$ cat src/rtl/unpool_expand_pkg.sv
// Shared helpers for the unpooling stage: counter-width derivation and pipeline latency.
package unpool_expand_pkg;

    // Ceiling log2 with a floor of one bit so single-entry structures still get an address.
    function automatic int log2(input int n);
        int r;
        r = 32'sd1;
        for (int i = 1; i < 31; i++) begin
            if ((32'sd1 << i) < n) begin
                r = i + 32'sd1;
            end
        end
        return r;
    endfunction

    function automatic int v_bitw_of(input int w_height);
        return log2(w_height);
    endfunction

    function automatic int h_bitw_of(input int w_width);
        return log2(w_width);
    endfunction

    // One full line plus two pixels: the block value is only known at its bottom-right pixel.
    function automatic int latency_of(input int w_width);
        return w_width + 32'sd2;
    endfunction

endpackage

$ cat src/rtl/coord_adjuster.sv
// Delays the frame line/pixel counters by a fixed number of cycles; wrap-around comes for free.
module coord_adjuster #(
    parameter int V_BITW = 3,
    parameter int H_BITW = 4,
    parameter int DELAY  = 13
) (
    input  logic              clock,
    input  logic              n_rst,
    input  logic [V_BITW-1:0] in_vcnt,
    input  logic [H_BITW-1:0] in_hcnt,
    output logic [V_BITW-1:0] out_vcnt,
    output logic [H_BITW-1:0] out_hcnt
);

    logic [V_BITW-1:0] v_pipe_r [DELAY];
    logic [H_BITW-1:0] h_pipe_r [DELAY];

    // Counter shift register, cleared to zero so a fresh start reads as coordinate (0,0).
    always_ff @(posedge clock) begin
        if (n_rst) begin
            for (int i = 0; i < DELAY; i++) begin
                v_pipe_r[i] <= '0;
                h_pipe_r[i] <= '0;
            end
        end else begin
            v_pipe_r[0] <= in_vcnt;
            h_pipe_r[0] <= in_hcnt;
            for (int i = 1; i < DELAY; i++) begin
                v_pipe_r[i] <= v_pipe_r[i-1];
                h_pipe_r[i] <= h_pipe_r[i-1];
            end
        end
    end

    assign out_vcnt = v_pipe_r[DELAY-1];
    assign out_hcnt = h_pipe_r[DELAY-1];

endmodule

$ cat src/rtl/unpool_expand_line_buf.sv
// Half-width line buffer holding one block row of pooled values; one write port, one registered read port.
module unpool_line_buf #(
    parameter int DEPTH  = 4,
    parameter int DATA_W = 32,
    parameter int ADDR_W = 2
) (
    input  logic              clock,
    input  logic              n_rst,
    input  logic              wr_en,
    input  logic [ADDR_W-1:0] wr_addr,
    input  logic [DATA_W-1:0] wr_data,
    input  logic              rd_en,
    input  logic [ADDR_W-1:0] rd_addr,
    output logic [DATA_W-1:0] rd_data
);

    logic [DATA_W-1:0] mem_r [DEPTH];
    logic [DATA_W-1:0] rd_data_r;

    // Storage array; contents are deliberately left unreset.
    always_ff @(posedge clock) begin
        if (wr_en) begin
            mem_r[wr_addr] <= wr_data;
        end
    end

    // Registered read, zero when disabled. Write-first: the top-left pixel of a block is read
    // on the very edge that stores the block value, so that value must be forwarded.
    always_ff @(posedge clock) begin
        if (n_rst) begin
            rd_data_r <= '0;
        end else if (!rd_en) begin
            rd_data_r <= '0;
        end else if (wr_en && (wr_addr == rd_addr)) begin
            rd_data_r <= wr_data;
        end else begin
            rd_data_r <= mem_r[rd_addr];
        end
    end

    assign rd_data = rd_data_r;

endmodule

$ cat src/rtl/unpool_expand.sv
// Nearest-neighbour 2x unpooling: each pooled value at odd/odd coordinates is replicated
// over its 2x2 block, with the frame counters delayed to match.
module unpool_expand
    import unpool_expand_pkg::*;
#(
    parameter int WIDTH      = 8,
    parameter int HEIGHT     = 4,
    parameter int W_WIDTH    = 12,
    parameter int W_HEIGHT   = 6,
    parameter int FIXED_BITW = 16,
    parameter int UNITS      = 2
) (
    input  logic                          clock,
    input  logic                          n_rst,
    input  logic [FIXED_BITW*UNITS-1:0]   in_pixels,
    input  logic [v_bitw_of(W_HEIGHT)-1:0] in_vcnt,
    input  logic [h_bitw_of(W_WIDTH)-1:0]  in_hcnt,
    output logic [FIXED_BITW*UNITS-1:0]   out_pixels,
    output logic [v_bitw_of(W_HEIGHT)-1:0] out_vcnt,
    output logic [h_bitw_of(W_WIDTH)-1:0]  out_hcnt
);

    localparam int V_BITW  = v_bitw_of(W_HEIGHT);
    localparam int H_BITW  = h_bitw_of(W_WIDTH);
    localparam int DATA_W  = FIXED_BITW * UNITS;
    localparam int DEPTH   = WIDTH / 2;
    localparam int ADDR_W  = log2(DEPTH);
    localparam int LATENCY = latency_of(W_WIDTH);

    localparam logic [V_BITW-1:0] HEIGHT_V = V_BITW'(HEIGHT);
    localparam logic [H_BITW-1:0] WIDTH_H  = H_BITW'(WIDTH);
    localparam logic [H_BITW-1:0] LAST_X   = H_BITW'(WIDTH - 1);

    logic              capture_s;
    logic              capture_last_s;
    logic              primed_next_s;
    logic              primed_r;
    logic              pre_active_s;
    logic              rd_en_s;
    logic [V_BITW-1:0] pre_vcnt_s;
    logic [H_BITW-1:0] pre_hcnt_s;
    logic [V_BITW-1:0] out_vcnt_r;
    logic [H_BITW-1:0] out_hcnt_r;
    logic [DATA_W-1:0] rd_data_s;

    // The counters are split one stage short so the buffer address is ready a cycle early.
    coord_adjuster #(
        .V_BITW (V_BITW),
        .H_BITW (H_BITW),
        .DELAY  (LATENCY - 1)
    ) u_coord (
        .clock    (clock),
        .n_rst    (n_rst),
        .in_vcnt  (in_vcnt),
        .in_hcnt  (in_hcnt),
        .out_vcnt (pre_vcnt_s),
        .out_hcnt (pre_hcnt_s)
    );

    // Capture decode, priming and read qualification.
    always_comb begin
        capture_s      = 1'b0;
        capture_last_s = 1'b0;
        pre_active_s   = 1'b0;
        if (in_vcnt[0] && in_hcnt[0] && (in_vcnt < HEIGHT_V) && (in_hcnt < WIDTH_H)) begin
            capture_s = 1'b1;
        end else begin
            capture_s = 1'b0;
        end
        if (capture_s && (in_hcnt == LAST_X)) begin
            capture_last_s = 1'b1;
        end else begin
            capture_last_s = 1'b0;
        end
        if ((pre_vcnt_s < HEIGHT_V) && (pre_hcnt_s < WIDTH_H)) begin
            pre_active_s = 1'b1;
        end else begin
            pre_active_s = 1'b0;
        end
        // The block row completes on this very edge, so its first output already counts as primed.
        primed_next_s = primed_r | capture_last_s;
        rd_en_s       = pre_active_s & primed_next_s;
    end

    // Primed flag and output counter stage.
    always_ff @(posedge clock) begin
        if (n_rst) begin
            primed_r   <= 1'b0;
            out_vcnt_r <= '0;
            out_hcnt_r <= '0;
        end else begin
            primed_r   <= primed_next_s;
            out_vcnt_r <= pre_vcnt_s;
            out_hcnt_r <= pre_hcnt_s;
        end
    end

    unpool_line_buf #(
        .DEPTH  (DEPTH),
        .DATA_W (DATA_W),
        .ADDR_W (ADDR_W)
    ) u_line_buf (
        .clock   (clock),
        .n_rst   (n_rst),
        .wr_en   (capture_s),
        .wr_addr (in_hcnt[ADDR_W:1]),
        .wr_data (in_pixels),
        .rd_en   (rd_en_s),
        .rd_addr (pre_hcnt_s[ADDR_W:1]),
        .rd_data (rd_data_s)
    );

    assign out_pixels = rd_data_s;
    assign out_vcnt   = out_vcnt_r;
    assign out_hcnt   = out_hcnt_r;

endmodule

$ cat config.mk
export PLATFORM = ihp-sg13g2
export DESIGN_NAME = unpool_expand
export DESIGN_NICKNAME = d
export VERILOG_FILES = /design/src/rtl/unpool_expand_pkg.sv /design/src/rtl/coord_adjuster.sv /design/src/rtl/unpool_expand_line_buf.sv /design/src/rtl/unpool_expand.sv
export SDC_FILE = /design/constraint.sdc
export NUM_CORES = 1
export LEC_CHECK = 0
export BUFFER_PORTS_ARGS = -buffer_cell sg13g2_buf_4
export CORE_ASPECT_RATIO = 1.2
export CORE_MARGIN = 20
export CORE_UTILIZATION = 58
export CTS_CLUSTER_SIZE = 7
export DETAILED_ROUTE_END_ITERATION = 7
export PLACE_DENSITY = 0.81
export SYNTH_ARGS = -nofsm -noshare
export SYNTH_HDL_FRONTEND = slang
export SYNTH_SLANG_ARGS = --single-unit
$ cat constraint.sdc
create_clock -name clock -period 1.3 [get_ports clock]
set_clock_uncertainty 0.05 [all_clocks]
set_input_delay 0 -clock clock [delete_from_list [all_inputs] [get_ports clock]]
set_output_delay 0 -clock clock [all_outputs]
set_load 0.005 [all_outputs]
### After elaboration in Yosys (flattened, before gate mapping)

Memory sizes are Yosys's and may differ from the RTL's. A register that Yosys moved wholly into a read port is not among the register bits.
Cells that the tools add are included.

* $lt $le $gt $ge: 4
* equality and inequality tests: 1
* reduce and logical (&&, ||, !) cells: 6
* bitwise gates (word level): 29
* multiplexer cells: 34

Operators with widths (count)
* $mux W4: 13
* $mux W3: 13
* $or A1 B1 Y1: 27
* $lt A4 B4 Y1 const B: 2
* $mux W1: 8
* $lt A3 B3 Y1 const B: 2
* $logic_and A1 B1 Y1: 5
* $eq A4 B3 Y1 const B: 1
* $reduce_or A2 Y1: 1
* $and A1 B1 Y1: 1
* $not A1 Y1: 1

* bits of input ports: 41
* memories kept: 3
* memory bits (writable): 219
* output and inout port bits: 39
* register bits after elaboration: 8

Memories
* u_line_buf.mem_r: depth 4, bits a word 32, read ports 1, clocked after memory_dff 1, write ports 1, RTL line unpool_expand_line_buf.sv:17 `logic [DATA_W-1:0] mem_r [DEPTH];`
* u_coord.h_pipe_r: depth 13, bits a word 4, read ports 13, clocked after memory_dff 0, write ports 13, RTL line coord_adjuster.sv:16 `logic [H_BITW-1:0] h_pipe_r [DELAY];`
* u_coord.v_pipe_r: depth 13, bits a word 3, read ports 13, clocked after memory_dff 0, write ports 13, RTL line coord_adjuster.sv:15 `logic [V_BITW-1:0] v_pipe_r [DELAY];`

### Longest topological paths before layout

Gate-level depths: netlist (run 1).

* depth in word-level cells: 10
* mapped depth: 7

### Cells and area by module

From an unflattened synthesis (run 1), not the netlist that was laid out.

* cells, all modules: 687
* area, all modules: 19818.7 µm²

Modules (own cells, without submodules)
* unpool_line_buf: cells each 463, area each 13159.8 µm², instances 1, sequential area each 7838.2 µm²
* coord_adjuster: cells each 200, area each 6121.8 µm², instances 1, sequential area each 4458.0 µm²
* unpool_expand: cells each 24, area each 537.1 µm², instances 1, sequential area each 391.9 µm²

### Least setup slack after synthesis (run 1)

No wires, ideal clock.

* path kind: register to register
* start point: memory u_coord.h_pipe_r[12][2], in the netlist u_coord.h_pipe_r[0][50]
* end point: register u_line_buf.rd_data_r[0], in the netlist u_line_buf.rd_data[0] (read register of u_line_buf.mem_r)
* setup slack: 0.205 ns
* path buffers: 2
* data arrival time: 0.921 ns
* cell stages (with the launch flop): 7
* cell sequence: dfrbpq_1 > buf_8 > xor2_1 > nor4_2 > buf_8 > nand2_1 > a21oi_1

RTL lines
* start, declared: RTL line coord_adjuster.sv:16
* end, declared: RTL line unpool_expand_line_buf.sv:18 `logic [DATA_W-1:0] rd_data_r;`

### Final worst setup path (run 1)

* start point: input port in_hcnt[0]
* end point: register u_line_buf.rd_data_r[17], in the netlist u_line_buf.rd_data[17] (read register of u_line_buf.mem_r)

* longest elaborated chain between the ends: 10

RTL lines
* start, declared: RTL line unpool_expand.sv:17 `input logic [h_bitw_of(W_WIDTH)-1:0] in_hcnt,`
* branches (longest 4 deep; another with $lt A4 B4 Y1)
* $logic_and A1 B1 Y1 *: RTL line unpool_expand.sv:70 `if (capture_s && (in_hcnt == LAST_X)) begin`
* $mux W1 *: RTL line unpool_expand.sv:70
* $or A1 B1 Y1 *: RTL line unpool_expand.sv:81 `primed_next_s = primed_r | capture_last_s;`
* $and A1 B1 Y1 *: RTL line unpool_expand.sv:82 `rd_en_s = pre_active_s & primed_next_s;`
* $not A1 Y1 (no source line) *
* $reduce_or A2 Y1 (no source line) *

Every way passes the cells marked *.
A chain may end at the register's enable or synchronous reset.

==> metrics.txt, run 1 <==
Power Dens Cells about 830 mW/mm^2; Final setup viols 0; die width just over 200 um; Mapped Avg Cell Area roughly 28 um^2; via count 5793; critical path class in -> reg; Max Slew Vio Count 0; maximum level of the CTS H-tree 3; I/O pins 80; Clock Sinks 259; RSZ-0062 raised after global routing false; DRC 0; total track usage roughly 7.8%; Worst slew margin 89.1%; RD Place Congestion 0.498; register area share after synthesis 67.9%; WP data required roughly 1400 ps; HP Class in -> reg; tapcell count 0; Max Fclk 821 MHz; Design Power 20.4 mW; total core area around 0.032 mm^2; Post-synth top flop dfrbpq_1; initial antenna violation count 0; Ys Warns 3; maximum root-to-sink buffer count 3; synthesized area 0.0187 mm^2; die area approximately 0.048 mm^2; total of max-cap violations 0; drt first pass iters 4; Slew @ Worst Pin 273 ps; CTS buffer count 46; pins over their fanout limit 0; DR WL/cell 24.5 um; CP arrival approximately 1300 ps; final hold violations 0; die height ~240 um; largest net degree at the start of global routing 9; vias in the first global route approximately 6300; Layout area overhead 31.7%; final net count 1174; # rows 51; post-route cell area approximately 0.025 mm^2; antenna violation net count after detailed routing 0; Antenna diodes 0; Mapped Cells 675; Leak Pwr 649 nW; share of layout cells above drive strength 1 16.7%; total wire length around 28 mm; final worst-path cycle share 93.7%; worst vdd rail ir drop 8.34 mV; initial core utilization 59.2%; Setup crit start kind input pin; first-pass GRT wire length 43.8 mm; Crit. End Element register; First DRT Iteration DRCs 211; setup TNS 0 ps; post-placement cell area 0.0219 mm^2; via/cell ratio 5.11; grt ovf 0; CTS tree done; number of fill cells around 1100; Clock transition at path regs 20 ps; Buffers on Ports 79; CTS Root Cell buf_8; DP Wirelength between 20 and 25 mm; critical path peak fanout 8; minimum clock period approximately 1200 ps; outcome finished, final reports clean; worst skew pair latency ~300 ps; synthesized flop and latch total 259; count of cell types in the netlist 23
-- synth_stat cells (2+ instances only) --
cell      count  share of area, %
buf_2        14              0.68
xor2_1        2              0.16
mux2_1      109                11
buf_4         2              0.16
inv_1         2             0.058
dfrbpq_1    259                68
nor2b_1      96               4.7
a21oi_1      32               1.6
nand2_1      64               2.5
nand2b_2      2              0.16
mux4_1       32               6.5
mux2_2       19               2.0
nor2_1        4              0.16
buf_8        13               1.6
buf_1        15              0.58
nor3_2        3              0.26
-- worst paths after layout --
| kind | cells after the start | end | startpoint | slack [ps] |
|---|---|---|---|---|
| hold / removal | 4 | u_line_buf.mem_r[0][29]$_DFFE_PP_ | in_hcnt[2] | 30 |
| hold reg to reg | 1 | u_coord.h_pipe_r[0][46]$_SDFF_PP0_ | u_coord.h_pipe_r[0][42]$_SDFF_PP0_ | 200 |
| setup reg to reg | 6 | u_line_buf.rd_data[8]$_SDFF_PP0_ | u_coord.h_pipe_r[0][49]$_SDFF_PP0_ | 90 |
| setup / recovery | 9 | u_line_buf.rd_data[17]$_SDFF_PP0_ | in_hcnt[0] | 80 |
-- per-layer routing --
layer	track usage (%)	routed length (um)
Metal4	0	150
Metal3	11.3	11100
Metal5	0	0
Metal2	21.1	16500
-- through the flow --
stage | std cells | setup slack (ps) | hold slack [ps] | util, %
final | 1134 | 81.9 | 30.3 | 78.0
after global routing | 1134 | 0.752 | 4.86 | 78.0
after CTS | 1129 | 13.2 | 0.167 | 77.8
after detailed placement | 1040 | 40.1 | 105 | 69.3
after global placement | 1040 | 38.7 | 104 | 69.3
after floorplan | 933 | 205 | 40.1 | -
-- power breakdown --
group | internal, mW | total (mW) | switching, mW
registers | 11.8 | 12.1 | 0.261
logic | 0.703 | 1.06 | 0.361
clock network | 4.95 | 7.28 | 2.33
total | 17.5 | 20.4 | 2.95
-- cell usage in the layout, fill, tap and decap left out, drive strengths merged, types with 2 or more instances in the layout --
cell type / instances
nor4: 2
buf: 204
xor2: 2
nor2: 4
nor3: 4
mux2: 128
dfrbpq: 259
nand2: 64
nor2b: 96
mux4: 32
tiehi: 259
a21oi: 32
nand2b: 2
dlygate4sd3: 41
inv: 2
-- state kept, by name, indices dropped and copies added (netlist names) --
name                count
primed_r                1
u_line_buf.rd_data     32
u_line_buf.mem_r      128
u_coord.v_pipe_r       39
out_vcnt                3
u_coord.h_pipe_r       52
out_hcnt                4
-- final cells by class --
cell class	instances	area, um^2	share of cell area [%]
timing repair buffer	196	2580	10.5
inverter	2	10.9	0.0442
multi-input combinational	369	5430	22.0
sequential	259	12700	51.6
clock buffer	49	2030	8.23
tie	259	1880	7.64
-- cells by family (layout without fill, tap and decap cells) --
family / count (synthesis) / after routing / synth area share [%]
simple gates: 174 / 174 / 8.08
other cells: 1 / 259 / 0.0388
xor+xnor: 2 / 2 / 0.155
compound gates: 33 / 33 / 1.60
flops: 259 / 259 / 67.9
mux: 160 / 160 / 19.1
buf+inv: 46 / 247 / 3.12
-- what timing repair did --
| item | 4_1_cts | 5_1_grt |
|---|---|---|
| gates resized for setup | 0 | 4 |
| setup endpoints to repair | 0 | 49 |
| endpoints found under the hold margin | 189 | 1 |
| setup buffers | 0 | 4 |
| hold buffers | 40 | 1 |
-- worst max-delay path, cell delays in order --
cell and delay [ps]:
dlygate4sd3_1 350, buf_4 90, nand2b_2 100, nor4_2 180, buf_2 150, o21ai_1 90, buf_2 150, buf_2 140
a21oi_1 90
Power figures use the tool's default switching activity.
==> inputs of run 2 (changes only) <==
- CORE_UTILIZATION: 58 -> 59
- PLACE_DENSITY: 0.81 -> 0.82
- RECOVER_POWER: not set -> 100
- SYNTH_HIERARCHICAL: not set -> 1
==> run 2 against run 1 <==
Compared with the run above:
- register-to-register slack barely moved
- routed wire length up 0.92%
- non-clock buffer count fell by 7
- combinational power is essentially flat
==> metrics.txt, run 2 <==
outcome finished, final reports clean; initial core utilization 60.4%; tapcell count 0; Power Dens Cells just over 800 mW/mm^2; maximum root-to-sink buffer count 3; Worst Path Buf+Inv 6; die width 207 um; final net count 1169; simple-gate area share of the yosys netlist 9.70%; Max Fclk around 810 MHz; total wire length 28.0 mm; CP Cell Sequence dlygate4sd3_1 -> buf_4 -> nand2_2 -> nor3_1 -> buf_1 -> inv_2 -> nor3_2 -> buf_8 -> buf_2 -> mux2_1; Antenna diodes 0; Final setup viols 0; CTS buffer count 46; largest registers u_line_buf/mem_r: 128 flops, u_coord/h_pipe_r: 52 flops, u_coord/v_pipe_r: 39 flops; Clock Sinks 259; most instantiated cells after synthesis 259 x dfrbpq_1, 128 x mux2_1, 90 x nor2b_2; Design Power between 20 and 25 mW; die height 241 um; # rows 52; Max Slew Vio Count 0; register with the most flip-flops u_line_buf/mem_r; largest area contributor in the netlist dfrbpq_1; grt ovf 0; Worst path top cell family by delay buffers and inverters; critical path class in -> reg; RD Place Congestion 0.474; synthesized area 0.0198 mm^2; DRC 0; via count 5780; count of cell types in the netlist 25; DP Wirelength approximately 20 mm; first-pass GRT wire length between 40 and 50 mm; most frequent cell after synthesis dfrbpq_1; HP Class in -> reg; synthesized flop and latch total approximately 260; total core area 0.0328 mm^2; largest net degree at the start of global routing 9; Worst Hold Depth 4; reg-to-reg slack, setup approximately 100 ps; Worst slew margin 89.1%; worst vdd rail ir drop about 13 mV; Compound-Gate Fraction of Synth Area 2.38%; antenna violation net count after detailed routing 0; Crit path largest cell delay between 300 and 400 ps; Layout area overhead 26.0%; Clock transition at path regs 20 ps; share of the synthesized area in the top cell type 64.0%; via/cell ratio slightly above 5; minimum clock period approximately 1200 ps; Leak Pwr 693 nW; vias in the first global route 6321; First DRT Iteration DRCs 224; worst skew pair latency ~300 ps; post-synthesis mux area share between 10% and 20%; I/O pins 80; Mapped Cells between 600 and 700; Post-synth top flop dfrbpq_1; die area 0.0499 mm^2; drt first pass iters 4; RSZ-0062 raised after global routing false; total of max-cap violations 0; DR WL/cell approximately 25 um; maximum level of the CTS H-tree 3; Setup crit start kind input pin; setup TNS 0 ps; final worst-path cycle share 94.5%; Slowest-stage cell, CP dlygate4sd3_1; FF-to-FF path depth 5; total track usage under 10%; final hold violations 0; post-CTS setup buffers 0; WHS approximately 140 ps; max reg flops between 100 and 150; reg2reg start u_coord/h_pipe_r[0][49]$_SDFF_PP0_; Mapped Avg Cell Area 28.8 um^2; initial antenna violation count 0; Crit. End Element register; Slew @ Worst Pin roughly 270 ps; Hold Path Sink u_coord/v_pipe_r[1][9]$_SDFF_PP0_; WP data required 1430 ps; register area share after synthesis 64.0%; critical path peak fanout 8; Buffers on Ports 79; largest family of logic cells by synthesized area multiplexers; xor and xnor fraction of the mapped netlist area 0.146%; hold path start n_rst; CTS Root Cell buf_8; CP arrival roughly 1400 ps; Ys Warns 7; top cells by area, synth dfrbpq_1 64%, mux2_1 12%, mux4_1 6.2%; R2R Path End u_line_buf/rd_data[26]$_SDFF_PP0_; CTS tree done; share of layout cells above drive strength 1 21.5%; leading cell types in the layout, fill and taps excluded 259 x dfrbpq_1, 259 x tiehi, 128 x mux2_1, 70 x nor2b_2, 50 x buf_4; pins over their fanout limit 0
## run 2: layer usage
layer,wire length [um],track usage [%],vias to the layer above
Metal5,0,0,-
Metal4,255,0,0
Metal3,11000,10.7,47
Metal2,16800,21.1,2516
Metal1,-,-,3217
## run 2: final cells by class
class	instances	area (um^2)
Inverter	3	20.0
Clock buffer	49	2030
Multi-Input combinational cell	370	5800
Fill cell	1235	7870
Sequential cell	259	12700
Timing Repair Buffer	189	2550
Tie cell	259	1880
## run 2: worst max-delay path by stage
| stage | from | end | slack [ps] | depth (start not counted) |
|---|---|---|---|---|
| floorplan | in_vcnt[0] | u_line_buf/mem_r[0][10]$_DFFE_PP_ | 260 | 6 |
| global placement | u_coord/h_pipe_r[0][49]$_SDFF_PP0_ | u_line_buf/rd_data[27]$_SDFF_PP0_ | 130 | 5 |
| detailed placement | u_coord/h_pipe_r[0][49]$_SDFF_PP0_ | u_line_buf/rd_data[27]$_SDFF_PP0_ | 120 | 5 |
| CTS | in_vcnt[0] | u_line_buf/rd_data[14]$_SDFF_PP0_ | 80 | 9 |
| global route | in_hcnt[2] | u_line_buf/rd_data[8]$_SDFF_PP0_ | 8 | 8 |
| finish | in_vcnt[0] | u_line_buf/mem_r[1][17]$_DFFE_PP_ | 70 | 10 |
## run 2: kinds of logic (layout without fill, tap and decap cells)
logic type,count (synthesis),after routing
simple gates,174,174
other cells,3,259
mux,160,160
xor+xnor,2,2
compound gates,34,34
buf+inv,55,241
flops,259,259
## run 2: power breakdown
group          switching [mW]  total, mW  internal, mW
Clock                    2.33       7.28          4.96
Combinational           0.390       1.08         0.692
Sequential              0.265       12.1          11.8
## run 2: worst min-delay path: cells and delay by family
family        cells  cell delay (ps)
buf+inv           3              380
simple gates      1               40
## run 2: stage by stage
stage	std cells	cell area [um^2]	util (%)	setup slack, ps
5_1_grt	1129	25000	76.0	8.06
2_1_floorplan	943	21700	-	260
4_1_cts	1129	25200	76.8	83.3
6_report	1129	25000	76.0	72.1
3_3_place_gp	1041	22600	68.7	126
3_5_place_dp	1041	22600	68.7	120
## run 2: what timing repair did
| action | in CTS | in global routing |
|---|---|---|
| hold buffers | 39 | 0 |
| endpoints found under the hold margin | 168 | 0 |
| setup endpoints to repair | 0 | 1 |
| resized for setup | 0 | 1 |
==> inputs of run 3 (changes only) <==
- CELL_PAD_IN_SITES_DETAIL_PLACEMENT: not set -> 0
- CELL_PAD_IN_SITES_GLOBAL_PLACEMENT: not set -> 1
- CORE_UTILIZATION: 59 -> 52
- PLACE_DENSITY: 0.82 -> not set
- PLACE_DENSITY_LB_ADDON: not set -> 0.1
==> run 3 against run 2 <==
Compared with the run above:
- combinational power about the same
- die area up 11%
- worst setup slack got worse by 35 ps
==> metrics.txt, run 3 (synthesis results as in run 2) <==
worst vdd rail ir drop 7.26 mV; total track usage approximately 6.7%; Worst path top cell family by delay buffers and inverters; max reg flops around 130; First DRT Iteration DRCs 140; FF-to-FF path depth 5; critical path class in -> reg; Final setup viols 0; Final Non-Filler Cells approximately 1100; maximum level of the CTS H-tree 3; Layout area overhead 26.5%; CTS tree done; tapcell count 0; I/O pins 80; final net count roughly 1200; CP arrival 1390 ps; R2R Path End u_line_buf/rd_data[20]$_SDFF_PP0_; die height 254 um; critical path peak fanout 5; minimum clock period 1260 ps; Clock Sinks 259; largest net degree at the start of global routing 9; grt ovf 0; CTS Root Cell buf_8; CP Cell Sequence dlygate4sd3_1 -> buf_4 -> nand2_2 -> nor3_1 -> buf_2 -> inv_2 -> nor3_2 -> buf_8 -> buf_2 -> mux2_1; total of max-cap violations 0; reg2reg start u_coord/h_pipe_r[0][49]$_SDFF_PP0_; number of fill cells around 1600; Crit. End Element register; leading cell types in the layout, fill and taps excluded 259 x dfrbpq_1, 259 x tiehi, 128 x mux2_1, 85 x nor2b_2, 51 x buf_4; CTS buffer count 46; initial core utilization between 50% and 60%; initial antenna violation count 0; vias in the first global route 6212; outcome finished, final reports clean; die width 218 um; antenna violation net count after detailed routing 0; Hold Path Sink u_coord/v_pipe_r[0][1]$_SDFF_PP0_; Clock transition at path regs 20 ps; setup TNS 0 ps; final worst-path cycle share 97.1%; Inst Count DP 1048; total wire length around 28 mm; largest registers u_line_buf/mem_r: 128 flops, u_coord/h_pipe_r: 52 flops, u_coord/v_pipe_r: 39 flops; Worst Path Buf+Inv 6; Antenna diodes 0; Buffers on Ports 79; reg-to-reg slack, setup 210 ps; final hold violations 0; Crit path largest cell delay around 360 ps; most used cell, CP buf_2; DP Wirelength 19.5 mm; register with the most flip-flops u_line_buf/mem_r; first-pass GRT wire length 43.3 mm; Crit. Startpoint in_hcnt[0]; Worst slew margin 87.7%; Worst Hold Depth 3; worst skew pair latency 300 ps; RD Place Congestion 0.497; DR WL/cell approximately 24 um; die area 0.0554 mm^2; pins over their fanout limit 0; # rows 55; post-CTS setup buffers 0; share of layout cells above drive strength 1 around 22%; HP Class in -> reg; hold path start in_vcnt[1]; DRC 0; maximum root-to-sink buffer count 3; Leak Pwr roughly 930 nW; Max Slew Vio Count 0; Slew @ Worst Pin 309 ps; drt first pass iters 4; Max Fclk 792 MHz; total core area 0.0369 mm^2; WP data required 1430 ps; Setup crit start kind input pin; RSZ-0062 raised after global routing false; via count 5650; via/cell ratio 4.97; Slowest-stage cell, CP dlygate4sd3_1; Power Dens Cells between 800 and 900 mW/mm^2
run 3: routing by layer:
layer	global-route usage (%)	wire length, um	vias up	share of wire, %
Metal5	0	0	-	0
Metal4	0	171	0	0.62
Metal3	10.2	11600	19	42
Metal2	17.4	15800	2397	57
Metal1	-	-	3234	-
run 3: report_power, final:
part           internal [mW]  switching, mW  total (mW)
sequential              11.8          0.249        12.1
clock                   4.96           2.35        7.30
combinational          0.695          0.381        1.08
run 3: worst max-delay path by stage:
stage	end	slack (ps)	cells after the start
2_1_floorplan	u_line_buf/mem_r[0][10]$_DFFE_PP_	260	6
3_3_place_gp	u_line_buf/mem_r[2][17]$_DFFE_PP_	110	8
3_5_place_dp	u_line_buf/mem_r[0][30]$_DFFE_PP_	120	9
4_1_cts	u_line_buf/mem_r[2][17]$_DFFE_PP_	60	9
5_1_grt	u_line_buf/mem_r[2][17]$_DFFE_PP_	8	9
6_report	u_line_buf/mem_r[0][17]$_DFFE_PP_	40	10
run 3: repair_timing:
| action | 4_1_cts | 5_1_grt |
|---|---|---|
| endpoints found under the hold margin | 186 | 0 |
| hold buffers | 40 | 0 |
| endpoints found under the setup margin | 0 | 41 |
| resized for setup | 0 | 1 |
run 3: stage by stage:
stage	power (mW)	util (%)	hold WS (ps)	setup WS, ps	cell area (um^2)
after global routing	21.0	67.9	159	7.70	25100
after CTS	20.6	68.5	166	60.9	25300
after global placement	13.2	61.2	116	107	22600
after detailed placement	13.2	61.2	116	115	22600
after floorplan	12.9	-	2.72	260	21700
final	20.5	67.9	190	37.5	25100
run 3: cell type report:
| class | count | area (um^2) | area share (%) |
|---|---|---|---|
| timing repair buffer | 197 | 2600 | 10.4 |
| multi-input combinational | 370 | 5850 | 23.3 |
| tie | 259 | 1880 | 7.50 |
| sequential | 259 | 12700 | 50.6 |
| inverter | 3 | 20.0 | 0.0796 |
| clock buffer | 49 | 2030 | 8.08 |
run 3: worst reg2reg max path, stage by stage (launching register included):
cell      delay [ps]
dfrbpq_1         210
buf_4            140
buf_4            180
mux4_1           250
nand2_1           60
a21oi_1           70
